===== src/rtl/phase_seq_pkg.sv =====
// Shared types and helpers for the phase sequencer: FSM state encoding,
// pattern word width and the power-on default pattern table contents.
package phase_seq_pkg;

  // Largest supported phase count; bounds the width of default-pattern words.
  localparam int MAX_NPH   = 8;
  localparam int MAX_CFG_W = MAX_NPH + 1;

  typedef enum logic {
    S_IDLE = 1'b0,
    S_RUN  = 1'b1
  } state_t;

  // Pattern word: phase enables in the low bits, accumulator strobe on top.
  function automatic int cfg_w(input int nph);
    return nph + 1;
  endfunction

  // Default table: slot k drives phase (k mod nph), the strobe fires in the
  // second-to-last slot, and the last slot is a quiet all-zero slot.
  function automatic logic [MAX_CFG_W-1:0] default_pat(input int nph, input int slots, input int k);
    logic [MAX_CFG_W-1:0] w;
    w = '0;
    if (k < slots - 1) begin
      w = MAX_CFG_W'(1) << (k % nph);
      if (k == slots - 2) begin
        w = w | (MAX_CFG_W'(1) << nph);
      end
    end
    return w;
  endfunction

endpackage


===== src/rtl/phase_seq_tbl.sv =====
// Pattern table: SLOTS register words, one write port, one combinational
// read port. A read of the slot being written returns the old contents.
module phase_seq_tbl
  import phase_seq_pkg::*;
#(
  parameter  int NPH   = 2,
  parameter  int SLOTS = 4,
  localparam int SW    = $clog2(SLOTS),
  localparam int CW    = cfg_w(NPH)
) (
  input  logic          clk,
  input  logic          rst,
  input  logic          we,
  input  logic [SW-1:0] waddr,
  input  logic [CW-1:0] wdata,
  input  logic [SW-1:0] raddr,
  output logic [CW-1:0] rdata
);

  // Padded to a power of two so every raddr value selects a defined word.
  logic [CW-1:0] words [2**SW];

  genvar gi;
  generate
    for (gi = 0; gi < 2**SW; gi++) begin : g_slot
      if (gi < SLOTS) begin : g_reg
        localparam logic [MAX_CFG_W-1:0] DEF = default_pat(NPH, SLOTS, gi);
        logic [CW-1:0] word_reg;

        // Slot storage: reload default on reset, otherwise take matching writes.
        always_ff @(posedge clk) begin
          if (rst) begin
            word_reg <= DEF[CW-1:0];
          end else if (we && (waddr == SW'(gi))) begin
            word_reg <= wdata;
          end
        end

        assign words[gi] = word_reg;
      end else begin : g_pad
        assign words[gi] = '0;
      end
    end
  endgenerate

  assign rdata = words[raddr];

endmodule


===== src/rtl/phase_seq.sv =====
// Phase sequencer: steps through a programmable pattern table emitting
// registered phase enables and an accumulator strobe, either continuously
// (run) or for a single cycle (step). Length changes take effect only at a
// cycle boundary so a cycle is never truncated.
module phase_seq
  import phase_seq_pkg::*;
#(
  parameter  int NPH   = 2,
  parameter  int SLOTS = 4,
  localparam int SW    = $clog2(SLOTS),
  localparam int CW    = cfg_w(NPH)
) (
  input  logic           in,
  input  logic           rst,
  input  logic           run,
  input  logic           step,
  input  logic           len_we,
  input  logic [SW:0]    len_d,
  input  logic           cfg_we,
  input  logic [SW-1:0]  cfg_addr,
  input  logic [CW-1:0]  cfg_data,
  output logic [NPH-1:0] ph,
  output logic           strobe,
  output logic [SW-1:0]  slot,
  output logic           cycle_done,
  output logic           busy
);

  localparam logic [SW:0] LEN_MIN = (SW+1)'(2);
  localparam logic [SW:0] LEN_MAX = (SW+1)'(SLOTS);

  state_t         state_reg, state_next;
  logic [SW-1:0]  s_reg, s_next;
  logic [SW:0]    len_reg, len_next;
  logic [SW:0]    pend_reg, pend_next;
  logic [NPH-1:0] ph_reg, ph_next;
  logic           strobe_reg, strobe_next;
  logic [SW-1:0]  slot_reg, slot_next;
  logic           done_reg, done_next;
  logic           busy_reg, busy_next;
  logic [CW-1:0]  tbl_rdata;
  logic [SW-1:0]  s_last;

  // Lengths below 2 would make every slot a wrap slot; above SLOTS would
  // index past the table.
  function automatic logic [SW:0] clamp_len(input logic [SW:0] d);
    if (d < LEN_MIN) return LEN_MIN;
    if (d > LEN_MAX) return LEN_MAX;
    return d;
  endfunction

  phase_seq_tbl #(
    .NPH   (NPH),
    .SLOTS (SLOTS)
  ) u_tbl (
    .clk   (in),
    .rst   (rst),
    .we    (cfg_we),
    .waddr (cfg_addr),
    .wdata (cfg_data),
    .raddr (s_reg),
    .rdata (tbl_rdata)
  );

  assign s_last = SW'(len_reg - (SW+1)'(1));

  // Next-state and next-output logic; outputs default to the idle values.
  always_comb begin
    state_next  = state_reg;
    s_next      = s_reg;
    len_next    = len_reg;
    pend_next   = pend_reg;
    ph_next     = '0;
    strobe_next = 1'b0;
    slot_next   = '0;
    done_next   = 1'b0;
    busy_next   = 1'b0;

    if (len_we) begin
      pend_next = clamp_len(len_d);
    end

    case (state_reg)
      S_IDLE: begin
        // Idle tracks the pending length so a start uses the latest request.
        len_next = pend_reg;
        s_next   = '0;
        if (run || step) begin
          // Slot 0 is emitted on the start edge; length >= 2 so it is never last.
          state_next               = S_RUN;
          {strobe_next, ph_next}   = tbl_rdata;
          slot_next                = s_reg;
          busy_next                = 1'b1;
          s_next                   = SW'(1);
        end
      end
      S_RUN: begin
        {strobe_next, ph_next} = tbl_rdata;
        slot_next              = s_reg;
        busy_next              = 1'b1;
        if (s_reg == s_last) begin
          // Wrap: cycle boundary is the only point where length may change
          // and where a dropped run (or a one-shot step) returns to idle.
          done_next = 1'b1;
          s_next    = '0;
          len_next  = pend_reg;
          if (!run) begin
            state_next = S_IDLE;
          end
        end else begin
          s_next = s_reg + SW'(1);
        end
      end
      default: begin
        state_next = S_IDLE;
        s_next     = '0;
      end
    endcase
  end

  // State and registered outputs; reset overrides every other input.
  always_ff @(posedge in) begin
    if (rst) begin
      state_reg  <= S_IDLE;
      s_reg      <= '0;
      len_reg    <= LEN_MAX;
      pend_reg   <= LEN_MAX;
      ph_reg     <= '0;
      strobe_reg <= 1'b0;
      slot_reg   <= '0;
      done_reg   <= 1'b0;
      busy_reg   <= 1'b0;
    end else begin
      state_reg  <= state_next;
      s_reg      <= s_next;
      len_reg    <= len_next;
      pend_reg   <= pend_next;
      ph_reg     <= ph_next;
      strobe_reg <= strobe_next;
      slot_reg   <= slot_next;
      done_reg   <= done_next;
      busy_reg   <= busy_next;
    end
  end

  assign ph         = ph_reg;
  assign strobe     = strobe_reg;
  assign slot       = slot_reg;
  assign cycle_done = done_reg;
  assign busy       = busy_reg;

endmodule


===== config.mk =====
export PLATFORM = ihp-sg13g2
export DESIGN_NAME = phase_seq
export DESIGN_NICKNAME = d
export VERILOG_FILES = /design/src/rtl/phase_seq_pkg.sv /design/src/rtl/phase_seq_tbl.sv /design/src/rtl/phase_seq.sv
export SDC_FILE = /design/constraint.sdc
export NUM_CORES = 1
export LEC_CHECK = 0
export ABC_AREA = 1
export BUFFER_PORTS_ARGS = -buffer_cell sg13g2_buf_2
export CAP_MARGIN = 5
export CELL_PAD_IN_SITES_DETAIL_PLACEMENT = 0
export CELL_PAD_IN_SITES_GLOBAL_PLACEMENT = 1
export CORE_MARGIN = 35
export CORE_UTILIZATION = 35
export DETAILED_ROUTE_END_ITERATION = 8
export GPL_TIMING_DRIVEN = 0
export PLACE_DENSITY = 0.68
export RECOVER_POWER = 25
export REMOVE_ABC_BUFFERS = 1
export SLEW_MARGIN = 20
export SYNTH_ARGS = -nofsm -noshare
export SYNTH_HDL_FRONTEND = slang
export SYNTH_SLANG_ARGS = --single-unit

===== constraint.sdc =====
create_clock -name in -period 0.8 [get_ports in]
set_input_delay 0.16 -clock in [delete_from_list [all_inputs] [get_ports in]]
set_output_delay 0.16 -clock in [all_outputs]
set_load 0.02 [all_outputs]

===== ihp-sg13g2_excerpts/config.mk =====
# From ihp-sg13g2/config.mk (excerpt)
# The design's config.mk overrides what is set with ?=.
export DONT_USE_CELLS += \
sg13g2_lgcp_1 \
sg13g2_sighold \
sg13g2_slgcp_1 \
sg13g2_dfrbp_2
export IO_PLACER_V ?= Metal2
export IO_PLACER_H ?= Metal3
export CORE_MARGIN ?= 17.5
export PLACE_DENSITY ?= 0.65
export MIN_ROUTING_LAYER    ?= Metal2
export MAX_ROUTING_LAYER    ?= Metal5

===== ihp-sg13g2_excerpts/tech.lef =====
# From ihp-sg13g2/lef/sg13g2_tech.lef (excerpt)
LAYER Metal2
  TYPE ROUTING ;
  DIRECTION VERTICAL ;
  PITCH 0.48 ;
  WIDTH 0.20 ;
END Metal2
LAYER Metal3
  TYPE ROUTING ;
  DIRECTION HORIZONTAL ;
  PITCH 0.42 ;
  WIDTH 0.20 ;
END Metal3
LAYER Metal4
  TYPE ROUTING ;
  DIRECTION VERTICAL ;
  PITCH 0.48 ;
  WIDTH 0.20 ;
END Metal4
LAYER Metal5
  TYPE ROUTING ;
  DIRECTION HORIZONTAL ;
  PITCH 0.42 ;
  WIDTH 0.20 ;
END Metal5
# From ihp-sg13g2/lef/sg13g2_stdcell.lef (excerpt)
SITE CoreSite
  CLASS CORE ;
  SIZE 0.48 BY 3.78 ;
END CoreSite

===== ihp-sg13g2_excerpts/setRC.tcl =====
# From ihp-sg13g2/setRC.tcl (excerpt)
# Resistance in kohm and capacitance in pF, per um of wire. Final timing uses extracted values instead.
set_layer_rc -layer Metal2 -resistance 2.53519E-03 -capacitance 1.69121E-04
set_layer_rc -layer Metal3 -resistance 1.54329E-03 -capacitance 1.82832E-04
set_layer_rc -layer Metal4 -resistance 6.31424E-04 -capacitance 1.66454E-04
set_layer_rc -layer Metal5 -resistance 6.84051E-04 -capacitance 8.57431E-05
set_wire_rc -signal -resistance 2.07259E-03 -capacitance 1.73072E-04
set_wire_rc -clock -resistance 2.48603E-03 -capacitance 1.44812E-04

===== ihp-sg13g2_excerpts/cells.lib =====
/* Parts of the Liberty data used for synthesis and timing (excerpt, values as in the source).
   Cells: for some kinds of gate, the type with the most instances after synthesis (run 1). It also
   covers part of the worst setup path after layout (run 1). Delay tables are given for some arcs of
   that path. The other tables are samples, cut to their first index points. Everything else is left
   out. */
/* ihp-sg13g2/lib/sg13g2_stdcell_typ_1p20V_25C.lib */
library (sg13g2_stdcell_typ_1p20V_25C) {
  delay_model : table_lookup;
  capacitive_load_unit (1,pf);
  leakage_power_unit : "1pW";
  time_unit : "1ns";
  voltage_unit : "1V";
  nom_temperature : 25;
  nom_voltage : 1.2;
  operating_conditions (sg13g2_stdcell_typ_1p20V_25C) {
    process : 1;
    temperature : 25;
    voltage : 1.2;
  }
  lu_table_template (TIMING_DELAY_7x7ds1) {
    variable_1 : input_net_transition;
    variable_2 : total_output_net_capacitance;
  }
  power_lut_template (passive_POWER_7x1ds1) {
    variable_1 : input_transition_time;
  }
  cell (sg13g2_a21oi_1) {
    area : 9.072;
    cell_leakage_power : 114.477;
    pin (Y) {
      direction : "output";
      function : "!((A1*A2)+B1)";
      timing () {
        related_pin : "A1";
        timing_sense : negative_unate;
        timing_type : combinational;
        cell_rise (TIMING_DELAY_7x7ds1) {
          index_1 ("0.0186, 0.0966, 0.174, 0.3294, 0.6408, 1.263, 2.5074");
          index_2 ("0.001, 0.0234, 0.039, 0.0648, 0.108, 0.18, 0.3");
          values ( \
            "0.0469102, 0.178703, 0.268736, 0.417645, 0.666346, 1.08112, 1.77306", \
            "0.0726478, 0.211162, 0.301619, 0.450773, 0.700058, 1.11469, 1.80719", \
            "0.0867366, 0.238452, 0.33006, 0.479457, 0.728737, 1.14493, 1.8359", \
            "0.104241, 0.286579, 0.384197, 0.536899, 0.787412, 1.20277, 1.8944", \
            "0.123357, 0.362764, 0.476565, 0.644055, 0.90416, 1.32262, 2.015", \
            "0.142695, 0.469674, 0.613915, 0.814119, 1.10644, 1.5496, 2.25152", \
            "0.167298, 0.610371, 0.806202, 1.06678, 1.42268, 1.93598, 2.69387" \
          );
        }
      }
    }
    pin (A1) {
      direction : "input";
      capacitance : 0.00301392;
    }
    pin (A2) {
      direction : "input";
      capacitance : 0.00304949;
    }
    pin (B1) {
      direction : "input";
      capacitance : 0.00287829;
    }
  }
  cell (sg13g2_dfrbpq_1) {
    area : 48.9888;
    cell_leakage_power : 510.516;
    pin (Q) {
      direction : "output";
      function : "IQ";
    }
    pin (CLK) {
      direction : "input";
      capacitance : 0.00276968;
      internal_power () {
        rise_power (passive_POWER_7x1ds1) {
          index_1 ("0.0186, 0.0966");
          values ( \
            "0.0110468, 0.0106605" \
          );
        }
      }
    }
    pin (D) {
      direction : "input";
      capacitance : 0.00141962;
    }
    pin (RESET_B) {
      direction : "input";
      capacitance : 0.00508666;
    }
    ff (IQ,IQN) {
      clear : "RESET_B'";
      clocked_on : "CLK";
      next_state : "D";
    }
  }
  cell (sg13g2_inv_1) {
    area : 5.4432;
    cell_leakage_power : 63.0032;
    pin (Y) {
      direction : "output";
      function : "!(A)";
    }
    pin (A) {
      direction : "input";
      capacitance : 0.00286745;
    }
  }
  cell (sg13g2_inv_4) {
    area : 10.8864;
    pin (Y) {
      direction : "output";
      function : "!(A)";
      timing () {
        related_pin : "A";
        timing_sense : negative_unate;
        timing_type : combinational;
        cell_fall (TIMING_DELAY_7x7ds1) {
          index_1 ("0.0186, 0.0966, 0.174, 0.3294, 0.6408, 1.263, 2.5074");
          index_2 ("0.001, 0.0936, 0.156, 0.2592, 0.432, 0.72, 1.2");
          values ( \
            "0.0162646, 0.0721143, 0.106943, 0.164463, 0.260761, 0.421334, 0.688736", \
            "0.0319803, 0.117677, 0.155566, 0.214491, 0.310953, 0.471342, 0.73874", \
            "0.0399339, 0.151627, 0.196367, 0.260684, 0.359729, 0.520436, 0.787565", \
            "0.0498548, 0.202455, 0.260076, 0.338028, 0.4494, 0.616963, 0.884761", \
            "0.0632911, 0.277363, 0.355427, 0.458509, 0.59727, 0.791468, 1.07765", \
            "0.0809626, 0.381209, 0.492814, 0.63427, 0.822692, 1.06998, 1.41155", \
            "0.10351, 0.516585, 0.67809, 0.883321, 1.14304, 1.48649, 1.93155" \
          );
        }
      }
    }
    pin (A) {
      direction : "input";
      capacitance : 0.0112211;
    }
  }
  cell (sg13g2_nand2_2) {
    area : 10.8864;
    pin (Y) {
      direction : "output";
      function : "!(A*B)";
      timing () {
        related_pin : "A";
        timing_sense : negative_unate;
        timing_type : combinational;
        cell_rise (TIMING_DELAY_7x7ds1) {
          index_1 ("0.0186, 0.0966, 0.174, 0.3294, 0.6408, 1.263, 2.5074");
          index_2 ("0.001, 0.0468, 0.078, 0.1296, 0.216, 0.36, 0.6");
          values ( \
            "0.0204448, 0.0866931, 0.130066, 0.201709, 0.321519, 0.521535, 0.854174", \
            "0.0389719, 0.129352, 0.17423, 0.246253, 0.366263, 0.566894, 0.898911", \
            "0.0479238, 0.162963, 0.213153, 0.287989, 0.408361, 0.608127, 0.94122", \
            "0.0586559, 0.215349, 0.278572, 0.365618, 0.493871, 0.696396, 1.0294", \
            "0.0700427, 0.290943, 0.376267, 0.490198, 0.644725, 0.866484, 1.20814", \
            "0.0791267, 0.387389, 0.510154, 0.665455, 0.870482, 1.14542, 1.53377", \
            "0.0791996, 0.503868, 0.678895, 0.90381, 1.19155, 1.56492, 2.05927" \
          );
        }
      }
    }
    pin (A) {
      direction : "input";
      capacitance : 0.00559162;
    }
    pin (B) {
      direction : "input";
      capacitance : 0.00571313;
    }
  }
  cell (sg13g2_o21ai_1) {
    area : 9.072;
    cell_leakage_power : 126.64;
    pin (Y) {
      direction : "output";
      function : "!((A1+A2)*B1)";
    }
    pin (A1) {
      direction : "input";
      capacitance : 0.00337155;
    }
    pin (A2) {
      direction : "input";
      capacitance : 0.0033406;
    }
    pin (B1) {
      direction : "input";
      capacitance : 0.00320963;
    }
  }
}

# [Word-level counts from Yosys, hierarchy flattened]
# Index checks and enable logic that the tools add are counted.
# Widths: inputs -> output; s select.
[word_totals] word_cells=61 input_bits=14 register_bits=26 output_inout_bits=7
[op_classes] n_bitwise=2 n_mux=29 addsub=2 reduce_logical=7 eq_ne=5 order_cmp=3
[op_table] cell="$mux 2" n=8
[op_table] cell="$pmux 2 s2" n=4
[op_table] cell="$mux 1" n=11
[op_table] cell="$bmux 3 s2" n=1
[op_table] cell="$mux 3" n=2
[op_table] cell="$pmux 1 s2" n=3
[op_table] cell="$eq 2x2->1 const B" n=2
[op_table] cell="$logic_and 1x1->1" n=4
[op_table] cell="$ge 3x3->1 const B" n=1
[op_table] cell="$gt 3x3->1 const B" n=1
[op_table] cell="$lt 3x2->1 const B" n=1
[op_table] cell="$not 2->3" n=1
[op_table] cell="$add 2x1->2 const B" n=1
[op_table] cell="$eq 2x1->1 const B" n=1
[op_table] cell="$eq 2x2->1" n=1
[op_table] cell="$logic_not 2->1" n=1
[op_table] cell="$ne 2x1->1 const B" n=1
[op_table] cell="$reduce_or 2->1" n=1
[op_table] cell="$sub 2x1->2 const B" n=1
[op_table] cell="$logic_or 1x1->1" n=1
[op_table] cell="$not 1->1" n=1

# [Longest topological paths before layout]
# Gate-level depths: netlist (run 1).
[depth] depth_word=7 ltp_mapped=7 ltp_nobuf=7

# [Hierarchy]
# A second synthesis (run 1) with hierarchy kept.
[hier_totals] cells_unflattened=158 area_unflattened_um2=2373.2
[modules_own_cells] module="phase_seq_tbl" area_each_um2=1275.5 instances=1 seq_area_each_um2=587.9 cells_per_inst=98
[modules_own_cells] module="phase_seq" area_each_um2=1097.7 instances=1 seq_area_each_um2=685.8 cells_per_inst=60

# [Worst setup path after synthesis (run 1)]
# Ideal clock, no wire load.
[synth_timing] path_kind="register to register" from="reg s_reg[1]" to="reg len_reg[0]" stages_incl_launch_ff=8 setup_slack_ns=0.000 arrival_time_ns=0.681 path_buffers=1 required_ns=0.681 path_cell_list="dfrbpq_1 buf_16 xor2_1 nand2_1 nand2_2 nand2_2 nand2b_2 nor2b_2"
[synth_via] elab_chain_cells=2
[synth_lines] element="start, declared" line="phase_seq.sv:33" source="logic [SW-1:0] s_reg, s_next;"
[synth_lines] element="start signal, assigned" line="phase_seq.sv:135" source="s_reg <= s_next;"
[synth_lines] element="$eq 2x2->1" line="phase_seq.sv:101" source="if (s_reg == s_last) begin"
[synth_lines] element="$ne 2x1->1 (no line)"
[synth_lines] element="end signal, assigned" line="phase_seq.sv:136" source="len_reg <= len_next;"
[synth_lines] element="end, declared" line="phase_seq.sv:34" source="logic [SW:0] len_reg, len_next;"
# Every way passes these cells.
# A chain may end at the register's enable or synchronous reset.

# [Final worst setup path (run 1)]
[layout_timing] from="reg s_reg[0]" to="reg s_reg[0]"
[layout_via] elab_chain_cells=3 elab_cells_between_ends=4 classes_between="1 x add/sub; 1 x eq/ne; 2 x mux"
[layout_lines] element="$add 2x1->2 or $eq 2x2->1 (tied branches)" line="phase_seq.sv:111, phase_seq.sv:101"
[layout_lines] element="$mux 2 (*)" line="phase_seq.sv:101"
[layout_lines] element="$pmux 2 s2 (*)" line="phase_seq.sv:83" source="case (state_reg)"
# Every way passes the cells marked *; elsewhere a longest branch is shown, timed or not.

# [Cells and area after synthesis (run 1), for the excerpt's cell types]
[synth_cells_by_type] lib_cell="dfrbpq_1" n=26 total_area_um2=1273.7
[synth_cells_by_type] lib_cell="a21oi_1" n=23 total_area_um2=208.7
[synth_cells_by_type] lib_cell="inv_1" n=20 total_area_um2=108.9
[synth_cells_by_type] lib_cell="o21ai_1" n=17 total_area_um2=154.2
[synth_cells_by_type] lib_cell="nand2_2" n=3 total_area_um2=32.7
[synth_cells_by_type] lib_cell="other types (17)" n=42 total_area_um2=446.3
[synth_cells_by_type] lib_cell="total" n=131 total_area_um2=2224.4

# [Slew, load and delay along the final worst setup path (run 1)]
# Extracted parasitics: loads include the wires, and delays are computed at the effective capacitance, not at the whole load.
[layout_path_start] path_kind="register to register" launch_clock_arrival_ns=0.1955
[layout_path_arcs] lib_cell="dfrbpq_2" arc="CLK to Q" edges="rise to rise" input_wire_delay_ns=0.0000 in_slew_ns=0.0491 load_pF=0.0228 cell_delay_ns=0.2162 out_arrival_ns=0.4117
[layout_path_arcs] lib_cell="inv_4" arc="A to Y" edges="rise to fall" input_wire_delay_ns=0.0003 in_slew_ns=0.0582 load_pF=0.0228 cell_delay_ns=0.0408 out_arrival_ns=0.4528
[layout_path_arcs] lib_cell="buf_16" arc="A to X" edges="fall to fall" input_wire_delay_ns=0.0004 in_slew_ns=0.0292 load_pF=0.0278 cell_delay_ns=0.0729 out_arrival_ns=0.5261
[layout_path_arcs] lib_cell="nand2_2" arc="A to Y" edges="fall to rise" input_wire_delay_ns=0.0004 in_slew_ns=0.0214 load_pF=0.0065 cell_delay_ns=0.0292 out_arrival_ns=0.5556
[layout_path_arcs] lib_cell="nand2_2" arc="B to Y" edges="rise to fall" input_wire_delay_ns=0.0000 in_slew_ns=0.0310 load_pF=0.0059 cell_delay_ns=0.0482 out_arrival_ns=0.6038
[layout_path_arcs] lib_cell="nand2_2" arc="B to Y" edges="fall to rise" input_wire_delay_ns=0.0000 in_slew_ns=0.0410 load_pF=0.0191 cell_delay_ns=0.0595 out_arrival_ns=0.6634
[layout_path_arcs] lib_cell="buf_2" arc="A to X" edges="rise to rise" input_wire_delay_ns=0.0001 in_slew_ns=0.0534 load_pF=0.0182 cell_delay_ns=0.0993 out_arrival_ns=0.7628
[layout_path_arcs] lib_cell="nand2_2" arc="A to Y" edges="rise to fall" input_wire_delay_ns=0.0002 in_slew_ns=0.0481 load_pF=0.0037 cell_delay_ns=0.0420 out_arrival_ns=0.8050
[layout_path_arcs] lib_cell="a21oi_1" arc="A1 to Y" edges="fall to rise" input_wire_delay_ns=0.0000 in_slew_ns=0.0290 load_pF=0.0024 cell_delay_ns=0.0588 out_arrival_ns=0.8638
[layout_path_end] arrival_time_ns=0.8639 required_ns=0.8747 setup_slack_ns=0.0109

==> results of run 1 <==
-- timing repair --
action / CTS / global route
resized for setup: 14 / 10
endpoints found under the hold margin: 0 / 0
cloned: 0 / 0
setup buffers: 5 / 6
pin swaps: 2 / 2
endpoints found under the setup margin: 9 / 11
-- worst max-delay path, stage by stage, from the launching register on --
cell and delay (ns):
dfrbpq_2 0.22, inv_4 0.04, buf_16 0.07, nand2_2 0.03, nand2_2 0.05, nand2_2 0.06, buf_2 0.10, nand2_2 0.04
a21oi_1 0.06
-- final cells by class --
cell class	count	share of cell area
Multi-Input combinational cell	80	0.2793
Inverter	21	0.04407
Tie cell	26	0.06740
Timing Repair Buffer	33	0.1218
Clock buffer	5	0.02592
Sequential cell	26	0.4576
Clock inverter	2	0.003889
-- logic make-up (layout without fill, tap and decap cells) --
kind of cell / count (synthesis) / count (layout)
AO/OA/AOI/OAI: 42 / 42
AND/OR/NAND/NOR: 36 / 36
flip-flops: 26 / 26
buffers and inverters: 24 / 61
XOR/XNOR: 2 / 2
other: 1 / 26
-- placed cells by master (no fill, tap or decap), types with 2 or more instances in the layout --
cell	synthesis	routed
tiehi	1	26
nand3_1	2	2
a21oi_1	23	23
buf_1	0	8
inv_1	20	20
nand2b_1	2	2
nor2_1	6	5
a22oi_1	2	2
nand2_2	3	7
nor2b_2	2	2
buf_4	0	6
dfrbpq_2	0	4
nand2_1	12	8
nor3_2	4	4
o21ai_1	17	17
nand2b_2	2	2
buf_2	2	22
dfrbpq_1	26	22
inv_2	1	2
-- worst max-delay path by stage --
stage,cells after the start,slack (ns),startpoint,endpoint
6_report,8,0.01,s_reg[0],s_reg[0]
5_1_grt,8,-0.05,s_reg[0],len_reg[1]
4_1_cts,7,-0.04,s_reg[1],len_reg[0]
3_5_place_dp,8,-0.35,rst,s_reg[1]
3_3_place_gp,7,-0.13,s_reg[0],len_reg[1]
2_1_floorplan,6,0.009,s_reg[1],len_reg[0]
-- metrics by stage --
step | setup slack, ns | setup TNS (ns) | std cells
2_1_floorplan | 0.009151 | 0 | 153
3_3_place_gp | -0.1337 | -0.5562 | 173
3_5_place_dp | -0.3450 | -2.633 | 177
4_1_cts | -0.04149 | -0.1415 | 189
5_1_grt | -0.05458 | -0.2032 | 193
6_report | 0.01088 | 0 | 193
-- metal layers --
| layer | up-vias | track usage |
|---|---|---|
| Metal4 | 0 | 0 |
| Metal5 | - | 0 |
| Metal2 | 405 | 0.06789 |
| Metal1 | 544 | - |
| Metal3 | 15 | 0.03856 |
-- power by group through the flow --
stage	combinational, µW	clock [µW]	sequential (µW)
final	338	528	1860
after global routing	381	586	1860
after CTS	311	552	1850
after detailed placement	268	0	1880
after global placement	254	0	1880
after floorplan	163	0	1890
==> impl_metrics.tcl, run 1 <==
set metrics [dict create \
    num_io_pins 21 \
    cp.arrival_ns 0.86 \
    multi_input_area_um2 782.0 \
    area_growth_syn_to_layout_pct 25.86 \
    wl_metal3_um 1611 \
    ir_drop_uv 6554 \
    htree_levels 2 \
    synth_cell_types 22 \
    wl_per_cell_um 21.06 \
    synth_mux_area_frac 0 \
    reg2reg_depth 8 \
    timing.fmax_ghz 1.267 \
    syn-instance-count 131 \
    grt_pass1_vias 963 \
    synth_commonest_cells "dfrbpq_1 (26), a21oi_1 (23), inv_1 (20)" \
    gp_congestion 0.4768 \
    finalCritPeriodShare 0.9864 \
    hold_buffers 0 \
    critPathRequiredTime_ns 0.87 \
    combPwrFrac 0.124 \
    swShare 0.1823 \
    grt_max_degree 9 \
    hold_viol 0 \
    tightest_slew_ns 0.2475 \
    fp.dieH_um 149.7 \
    fin_nets 207 \
    hpwlAfterDp_um 3152 \
    ys_warn_count 1 \
    r2r_end "s_reg[0]" \
    n_fill_cell 367 \
    synthFlopType "dfrbpq_1" \
    worstHoldStart "len_d[1]" \
    synth_xor_area_frac 0.01305 \
    dieArea_um2 22420 \
    clkLatencyLatePin_ns 0.20 \
    cts_buffers 5 \
    synth_top_area_cell "dfrbpq_1" \
    viasPerCell 4.995 \
    ant_nets 0 \
    hp-class "primary input to flop" \
    core_area_um2 6024 \
    ctsRootBufferMaster "buf_4" \
    maxSlewViolCount 0 \
    drc 0 \
    finalWirelength_um 4064 \
    seq_power_share 0.682 \
    rsz0062_at_grt "yes" \
    min_path_cells 3 \
    rows 20 \
    leakage_uw 0.2133 \
    hold_slack_ns 0.1502 \
    ys_seq_area_frac 0.5726 \
    end_kind "flop" \
    drv_fanout 0 \
    port_buffers 20 \
    cts_tree "done" \
    fin_area_um2 2800 \
    r2r_slack_ns 0.01 \
    drive_gt1_frac 0.2746 \
    power_uw 2726 \
    drv_cap 0 \
    drt_iter0_drc 58 \
    rr_startpoint "s_reg[0]" \
    clockPowerShare 0.194 \
    finalSetupViolCount 0 \
    yosys.area_share.simple 0.1574 \
    synth_top_area_frac 0.5726 \
    top_layer_used "Metal4" \
    num_tap_cells 0 \
    yosysMostFrequentCell "dfrbpq_1" \
    skew_ns 0.006213 \
    initial_core_util 0.3693 \
    clock_sinks 26 \
    p_switching_uw 497.1 \
    synth_comb_area_leader "compound AO/OA/AOI/OAI gates" \
    drt_pass1_iterations 4 \
    antenna_found_initial 0 \
    cts_buffer_depth 2 \
    relSlewSlack 0.9013 \
    hold_end "pend_reg[0]" \
    dieWidth_um 149.7 \
    p_int_uw 2229 \
    routed-wl-metal4_um 172 \
    n_antenna_cell 0 \
    worst-path-max-fanout 6 \
    largest_reg_flops 12 \
    period_minus_slack_ns 0.7891 \
    ys_ff_latch 26 \
    wl_metal2_um 2280 \
    synth_top_cells_by_area "dfrbpq_1 (57%), a21oi_1 (9.4%), o21ai_1 (6.9%)" \
    status "complete, no violations" \
    cp-start-kind "flop" \
    regArea_um2 1281 \
    grt_pass1_wl_um 6199 \
    synth-compound-area-share 0.1729 \
    syn-cell-area_um2 2224 \
    route.vias.total 964 \
    place_area_um2 2553 \
    path_class "flop to flop" \
    powerDensity_nw_per_um2 973.8 \
    clk_pin_slew_ns 0.05 \
    syn_area_per_cell_um2 16.98 \
    overflow 0 \
    grtUsageTotal 0.02582 \
    fin_util 0.4648 \
]
Power figures use the tool's default switching activity.
==> run 2: changes to the inputs <==
--- a/config.mk
+++ b/config.mk
@@ -11,10 +11,9 @@
 export CELL_PAD_IN_SITES_DETAIL_PLACEMENT = 0
 export CELL_PAD_IN_SITES_GLOBAL_PLACEMENT = 1
 export CORE_MARGIN = 35
-export CORE_UTILIZATION = 35
+export CORE_UTILIZATION = 44
 export DETAILED_ROUTE_END_ITERATION = 8
-export GPL_TIMING_DRIVEN = 0
-export PLACE_DENSITY = 0.68
+export PLACE_DENSITY = 0.8
 export RECOVER_POWER = 25
 export REMOVE_ABC_BUFFERS = 1
 export SLEW_MARGIN = 20
==> constraint.sdc (replaced) <==
create_clock -name in -period 0.9 [get_ports in]
set_input_delay 0.18 -clock in [delete_from_list [all_inputs] [get_ports in]]
set_output_delay 0.18 -clock in [all_outputs]
set_load 0.02 [all_outputs]
==> run 2 against run 1 <==
Combinational power is 29% lower. Die area shrank 11%. Clock skew barely moved. Setup slack gained 0.079 ns. Flip-flop and latch count did not move. Critical path type unchanged. Largest cell class unchanged. Highest routed layer unchanged.
==> impl_metrics.tcl, run 2 (same netlist as run 1, synthesis figures left out) <==
set metrics [dict create \
    status "complete, no violations" \
    hold_end "busy" \
    n_antenna_cell 0 \
    drive_gt1_frac 0.2000 \
    num_io_pins 21 \
    critPathRequiredTime_ns 0.98 \
    setup-tns-final_ns 0 \
    wl_per_cell_um 20.37 \
    grt_pass1_wl_um 5860 \
    area_growth_syn_to_layout_pct 18.35 \
    cts_buffer_depth 2 \
    hp-class "primary input to flop" \
    drc 0 \
    leakage_uw 0.1444 \
    cp-start-kind "flop" \
    dieArea_um2 19910 \
    cts_tree "done" \
    antenna_found_initial 0 \
    p_int_uw 1935 \
    seq_power_share 0.705 \
    largest_reg_flops 12 \
    drv_cap 0 \
    end_kind "flop" \
    clkLatencyLatePin_ns 0.19 \
    num_tap_cells 0 \
    ctsRootBufferMaster "buf_4" \
    relSlewSlack 0.8435 \
    grt_max_degree 9 \
    route.vias.total 926 \
    maxSlewViolCount 0 \
    viasPerCell 5.005 \
    skew_ns 0.005911 \
    n_fill_cell 289 \
    drt_pass1_iterations 4 \
    rsz0062_at_grt "no" \
    core_area_um2 4834 \
    reg2reg_depth 6 \
    grtUsageTotal 0.02704 \
    period_minus_slack_ns 0.8098 \
    dieWidth_um 141.1 \
    r2r_end "len_reg[1]" \
    multi_input_area_um2 749.3 \
    r2r_slack_ns 0.09 \
    fin_util 0.5447 \
    path_class "flop to flop" \
    drv_fanout 0 \
    hold_viol 0 \
    worst-path-max-fanout 6 \
    ctsResizeCount 0 \
    rr_startpoint "len_reg[1]" \
    fp.dieH_um 141.1 \
    min_path_cells 2 \
    clk_pin_slew_ns 0.05 \
    overflow 0 \
    ir_drop_uv 8027 \
    tightest_slew_ns 0.3924 \
    initial_core_util 0.4602 \
    timing.fmax_ghz 1.235 \
    cp.arrival_ns 0.89 \
    powerDensity_nw_per_um2 888.6 \
    cts_buffers 5 \
    htree_levels 2 \
    swShare 0.1729 \
    p_switching_uw 404.6 \
    fin_nets 199 \
    finalSetupViolCount 0 \
    gp_congestion 0.5087 \
    ant_nets 0 \
    layout_common_cells "dfrbpq_1 (26), tiehi (26), a21oi_1 (23)" \
    combPwrFrac 0.102 \
    worstHoldStart "rst" \
    hold_buffers 0 \
    port_buffers 20 \
    post_cts.repair.setup_buffers 0 \
    finalWirelength_um 3769 \
    grt_pass1_vias 959 \
    rows 18 \
    clockPowerShare 0.193 \
    hpwlAfterDp_um 3103 \
    regArea_um2 1274 \
    finalCritPeriodShare 0.8998 \
    clock_sinks 26 \
    drt_iter0_drc 31 \
]
-- run 2: critical path, stage by stage, from the launching register on --
cell and delay (ns):
dfrbpq_1 0.22, xor2_1 0.12, nand2_1 0.07, nand2_2 0.07, nand2_2 0.08, nand2b_2 0.04
nor2b_2 0.09
-- run 2: cell type report --
type / instances / share of cell area
flip-flops and latches: 26 / 0.4838
multi-input cells: 80 / 0.2846
repair buffers: 25 / 0.08408
tie cells: 26 / 0.07167
inverters: 21 / 0.04411
clock buffers: 5 / 0.02757
clock inverters: 2 / 0.004135
-- run 2: routing by layer --
layer | vias up | wire, µm | GRT usage
Metal1 | 532 | - | -
Metal2 | 388 | 1920 | 0.05837
Metal3 | 6 | 1818 | 0.05042
Metal4 | 0 | 29 | 0
Metal5 | - | 0 | 0
-- run 2: how the worst max path moves through the flow --
stage	slack [ns]	end	from	cells after the start
3_5_place_dp	0.03	u_tbl.g_slot[3].g_reg.word_reg[1]	cfg_we	5
6_report	0.09	len_reg[1]	len_reg[1]	6
5_1_grt	0.01	len_reg[1]	len_reg[1]	6
2_1_floorplan	0.11	len_reg[0]	s_reg[1]	6
4_1_cts	0.08	len_reg[1]	len_reg[1]	6
3_3_place_gp	0.08	u_tbl.g_slot[3].g_reg.word_reg[2]	cfg_we	5
-- run 2: power groups by stage --
stage	combinational (µW)	clock, µW	sequential (µW)
finish	240	452	1650
global route	272	505	1650
CTS	243	469	1650
detailed placement	242	0	1670
global placement	238	0	1670
floorplan	145	0	1680
-- run 2: per-stage QoR --
stage | instance area (µm²) | cells | total power (µW) | hold slack, ns | worst slack (ns)
after global placement | 2566 | 178 | 1906 | 0.2913 | 0.07607
after floorplan | 2342 | 153 | 1824 | 0.2327 | 0.1092
after CTS | 2649 | 185 | 2359 | 0.1497 | 0.07797
final | 2633 | 185 | 2339 | 0.1481 | 0.09020
after detailed placement | 2566 | 178 | 1910 | 0.2963 | 0.02664
after global routing | 2633 | 185 | 2428 | 0.1503 | 0.01020
==> run 3: changes to the inputs <==
==> constraint.sdc (replaced) <==
create_clock -name in -period 0.85 [get_ports in]
set_input_delay 0.17 -clock in [delete_from_list [all_inputs] [get_ports in]]
set_output_delay 0.17 -clock in [all_outputs]
set_load 0.02 [all_outputs]
==> run 3 against run 2 <==
Sequential share of layout area is 0.49 points lower. Cell count is 1.6% higher. Critical path depth stayed put. Combinational power is 13% higher. Worst hold slack worse by 0.0097 ns. Non-clock buffer count is 3 higher. Maximum frequency is 1.5% higher. Design area is 1.3% higher. Sequential power is 6% higher. Critical path type unchanged. Largest cell class unchanged. Largest power group unchanged. Highest routed layer unchanged.
==> impl_metrics.tcl, run 3 (same netlist as run 1, synthesis figures left out) <==
set metrics [dict create \
    reg2reg_depth 6 \
    metal4_usage 0 \
    leakage_uw 0.1419 \
    n_fill_cell 298 \
    clockPowerShare 0.190 \
    finalCritPeriodShare 0.9383 \
    layout_common_cells "tiehi (26), dfrbpq_1 (24), a21oi_1 (23)" \
    fp.dieH_um 141.1 \
    p_switching_uw 429.8 \
    timing.fmax_ghz 1.254 \
    htree_levels 2 \
    status "complete, no violations" \
    drive_gt1_frac 0.2074 \
    hold_slack_ns 0.1385 \
    fin_util 0.5518 \
    num_tap_cells 0 \
    rsz0062_at_grt "no" \
    clk_pin_slew_ns 0.05 \
    num_io_pins 21 \
    clkLatencyLatePin_ns 0.19 \
    min_path_cells 2 \
    clock_sinks 26 \
    critPathRequiredTime_ns 0.93 \
    setup-tns-final_ns 0 \
    hold_viol 0 \
    seq_power_share 0.701 \
    grt_pass1_wl_um 5824 \
    final_common_cell "tiehi" \
    route.vias.total 929 \
    area_growth_syn_to_layout_pct 19.90 \
    combPwrFrac 0.109 \
    dieArea_um2 19910 \
    overflow 0 \
    maxSlewViolCount 0 \
    grtUsageTotal 0.02674 \
    wl_per_cell_um 19.82 \
    drc 0 \
    port_buffers 20 \
    relSlewSlack 0.8462 \
    grt_max_degree 9 \
    rows 18 \
    use_metal3 0.05131 \
    drv_cap 0 \
    ant_nets 0 \
    ir_drop_uv 5379 \
    largest_reg_flops 12 \
    finalWirelength_um 3726 \
    powerDensity_nw_per_um2 934.1 \
    hold_buffers 0 \
    gp_congestion 0.5100 \
    grt_pass1_vias 969 \
    skew_ns 0.006076 \
    post-place-ws_ns 0.01194 \
    cts_buffers 5 \
    drv_fanout 0 \
    worst-path-max-fanout 6 \
    n_antenna_cell 0 \
    viasPerCell 4.941 \
    p_int_uw 2062 \
    period_minus_slack_ns 0.7975 \
    cts_tree "done" \
    swShare 0.1725 \
    drt_iter0_drc 32 \
    gr-usage-metal2 0.05588 \
    top_usage_layer "Metal2" \
    dieWidth_um 141.1 \
    end_kind "flop" \
    core_area_um2 4834 \
    antenna_found_initial 0 \
    cts_buffer_depth 2 \
    drt_pass1_iterations 2 \
    ctsRootBufferMaster "buf_4" \
    cp-start-kind "flop" \
    tightest_slew_ns 0.3856 \
    finalSetupViolCount 0 \
    fin_nets 202 \
    path_class "flop to flop" \
    initial_core_util 0.4602 \
    hpwlAfterDp_um 3110 \
    fin_ws_ns 0.05245 \
    cp.arrival_ns 0.88 \
    hp-class "primary input to flop" \
]
-- run 3: critical path: stages (launching register included) --
cell	delay [ns]
dfrbpq_2	0.22
xor2_1	0.12
nand2_1	0.07
nand2_2	0.08
nand2_2	0.08
nand2b_2	0.04
nor2b_2	0.09
-- run 3: stage by stage --
stage / cells / power [µW] / area, µm²
detailed placement: 179 / 2031 / 2587
global placement: 179 / 2024 / 2587
global route: 188 / 2582 / 2667
finish: 188 / 2491 / 2667
CTS: 186 / 2505 / 2673
floorplan: 153 / 1932 / 2342
-- run 3: metal layers --
metal / up-vias / wire length [µm]
Metal1: 537 / -
Metal2: 388 / 1826
Metal3: 4 / 1879
Metal4: 0 / 20
Metal5: - / 0
-- run 3: power by group through the flow --
stage | combinational, µW | clock [µW] | sequential, µW
after floorplan | 154 | 0 | 1780
after global placement | 260 | 0 | 1760
after detailed placement | 266 | 0 | 1770
after CTS | 267 | 493 | 1740
after global routing | 306 | 528 | 1750
final | 271 | 475 | 1750
-- run 3: path summary, 6_finish.rpt --
path / slack [ns] / end / startpoint
setup reg to reg: 0.05 / len_reg[0] / s_reg[1]
hold reg to reg: 0.31 / pend_reg[0] / pend_reg[0]
hold / removal: 0.14 / busy / rst
setup / recovery: 0.05 / len_reg[0] / s_reg[1]
-- run 3: layout make-up --
class / count / area [µm²] / area share
Clock buffer: 5 / 72.58 / 0.02721
Timing Repair Buffer: 28 / 259.5 / 0.09728
Multi-Input combinational cell: 80 / 742.1 / 0.2782
Sequential cell: 26 / 1277 / 0.4789
Tie cell: 26 / 188.7 / 0.07075
Inverter: 21 / 116.1 / 0.04354
Clock inverter: 2 / 10.89 / 0.004082
-- run 3: repair_timing --
item	4_1_cts	5_1_grt
pin swaps	0	0
setup endpoints to repair	1	2
gates resized for setup	1	1
setup buffers	0	2
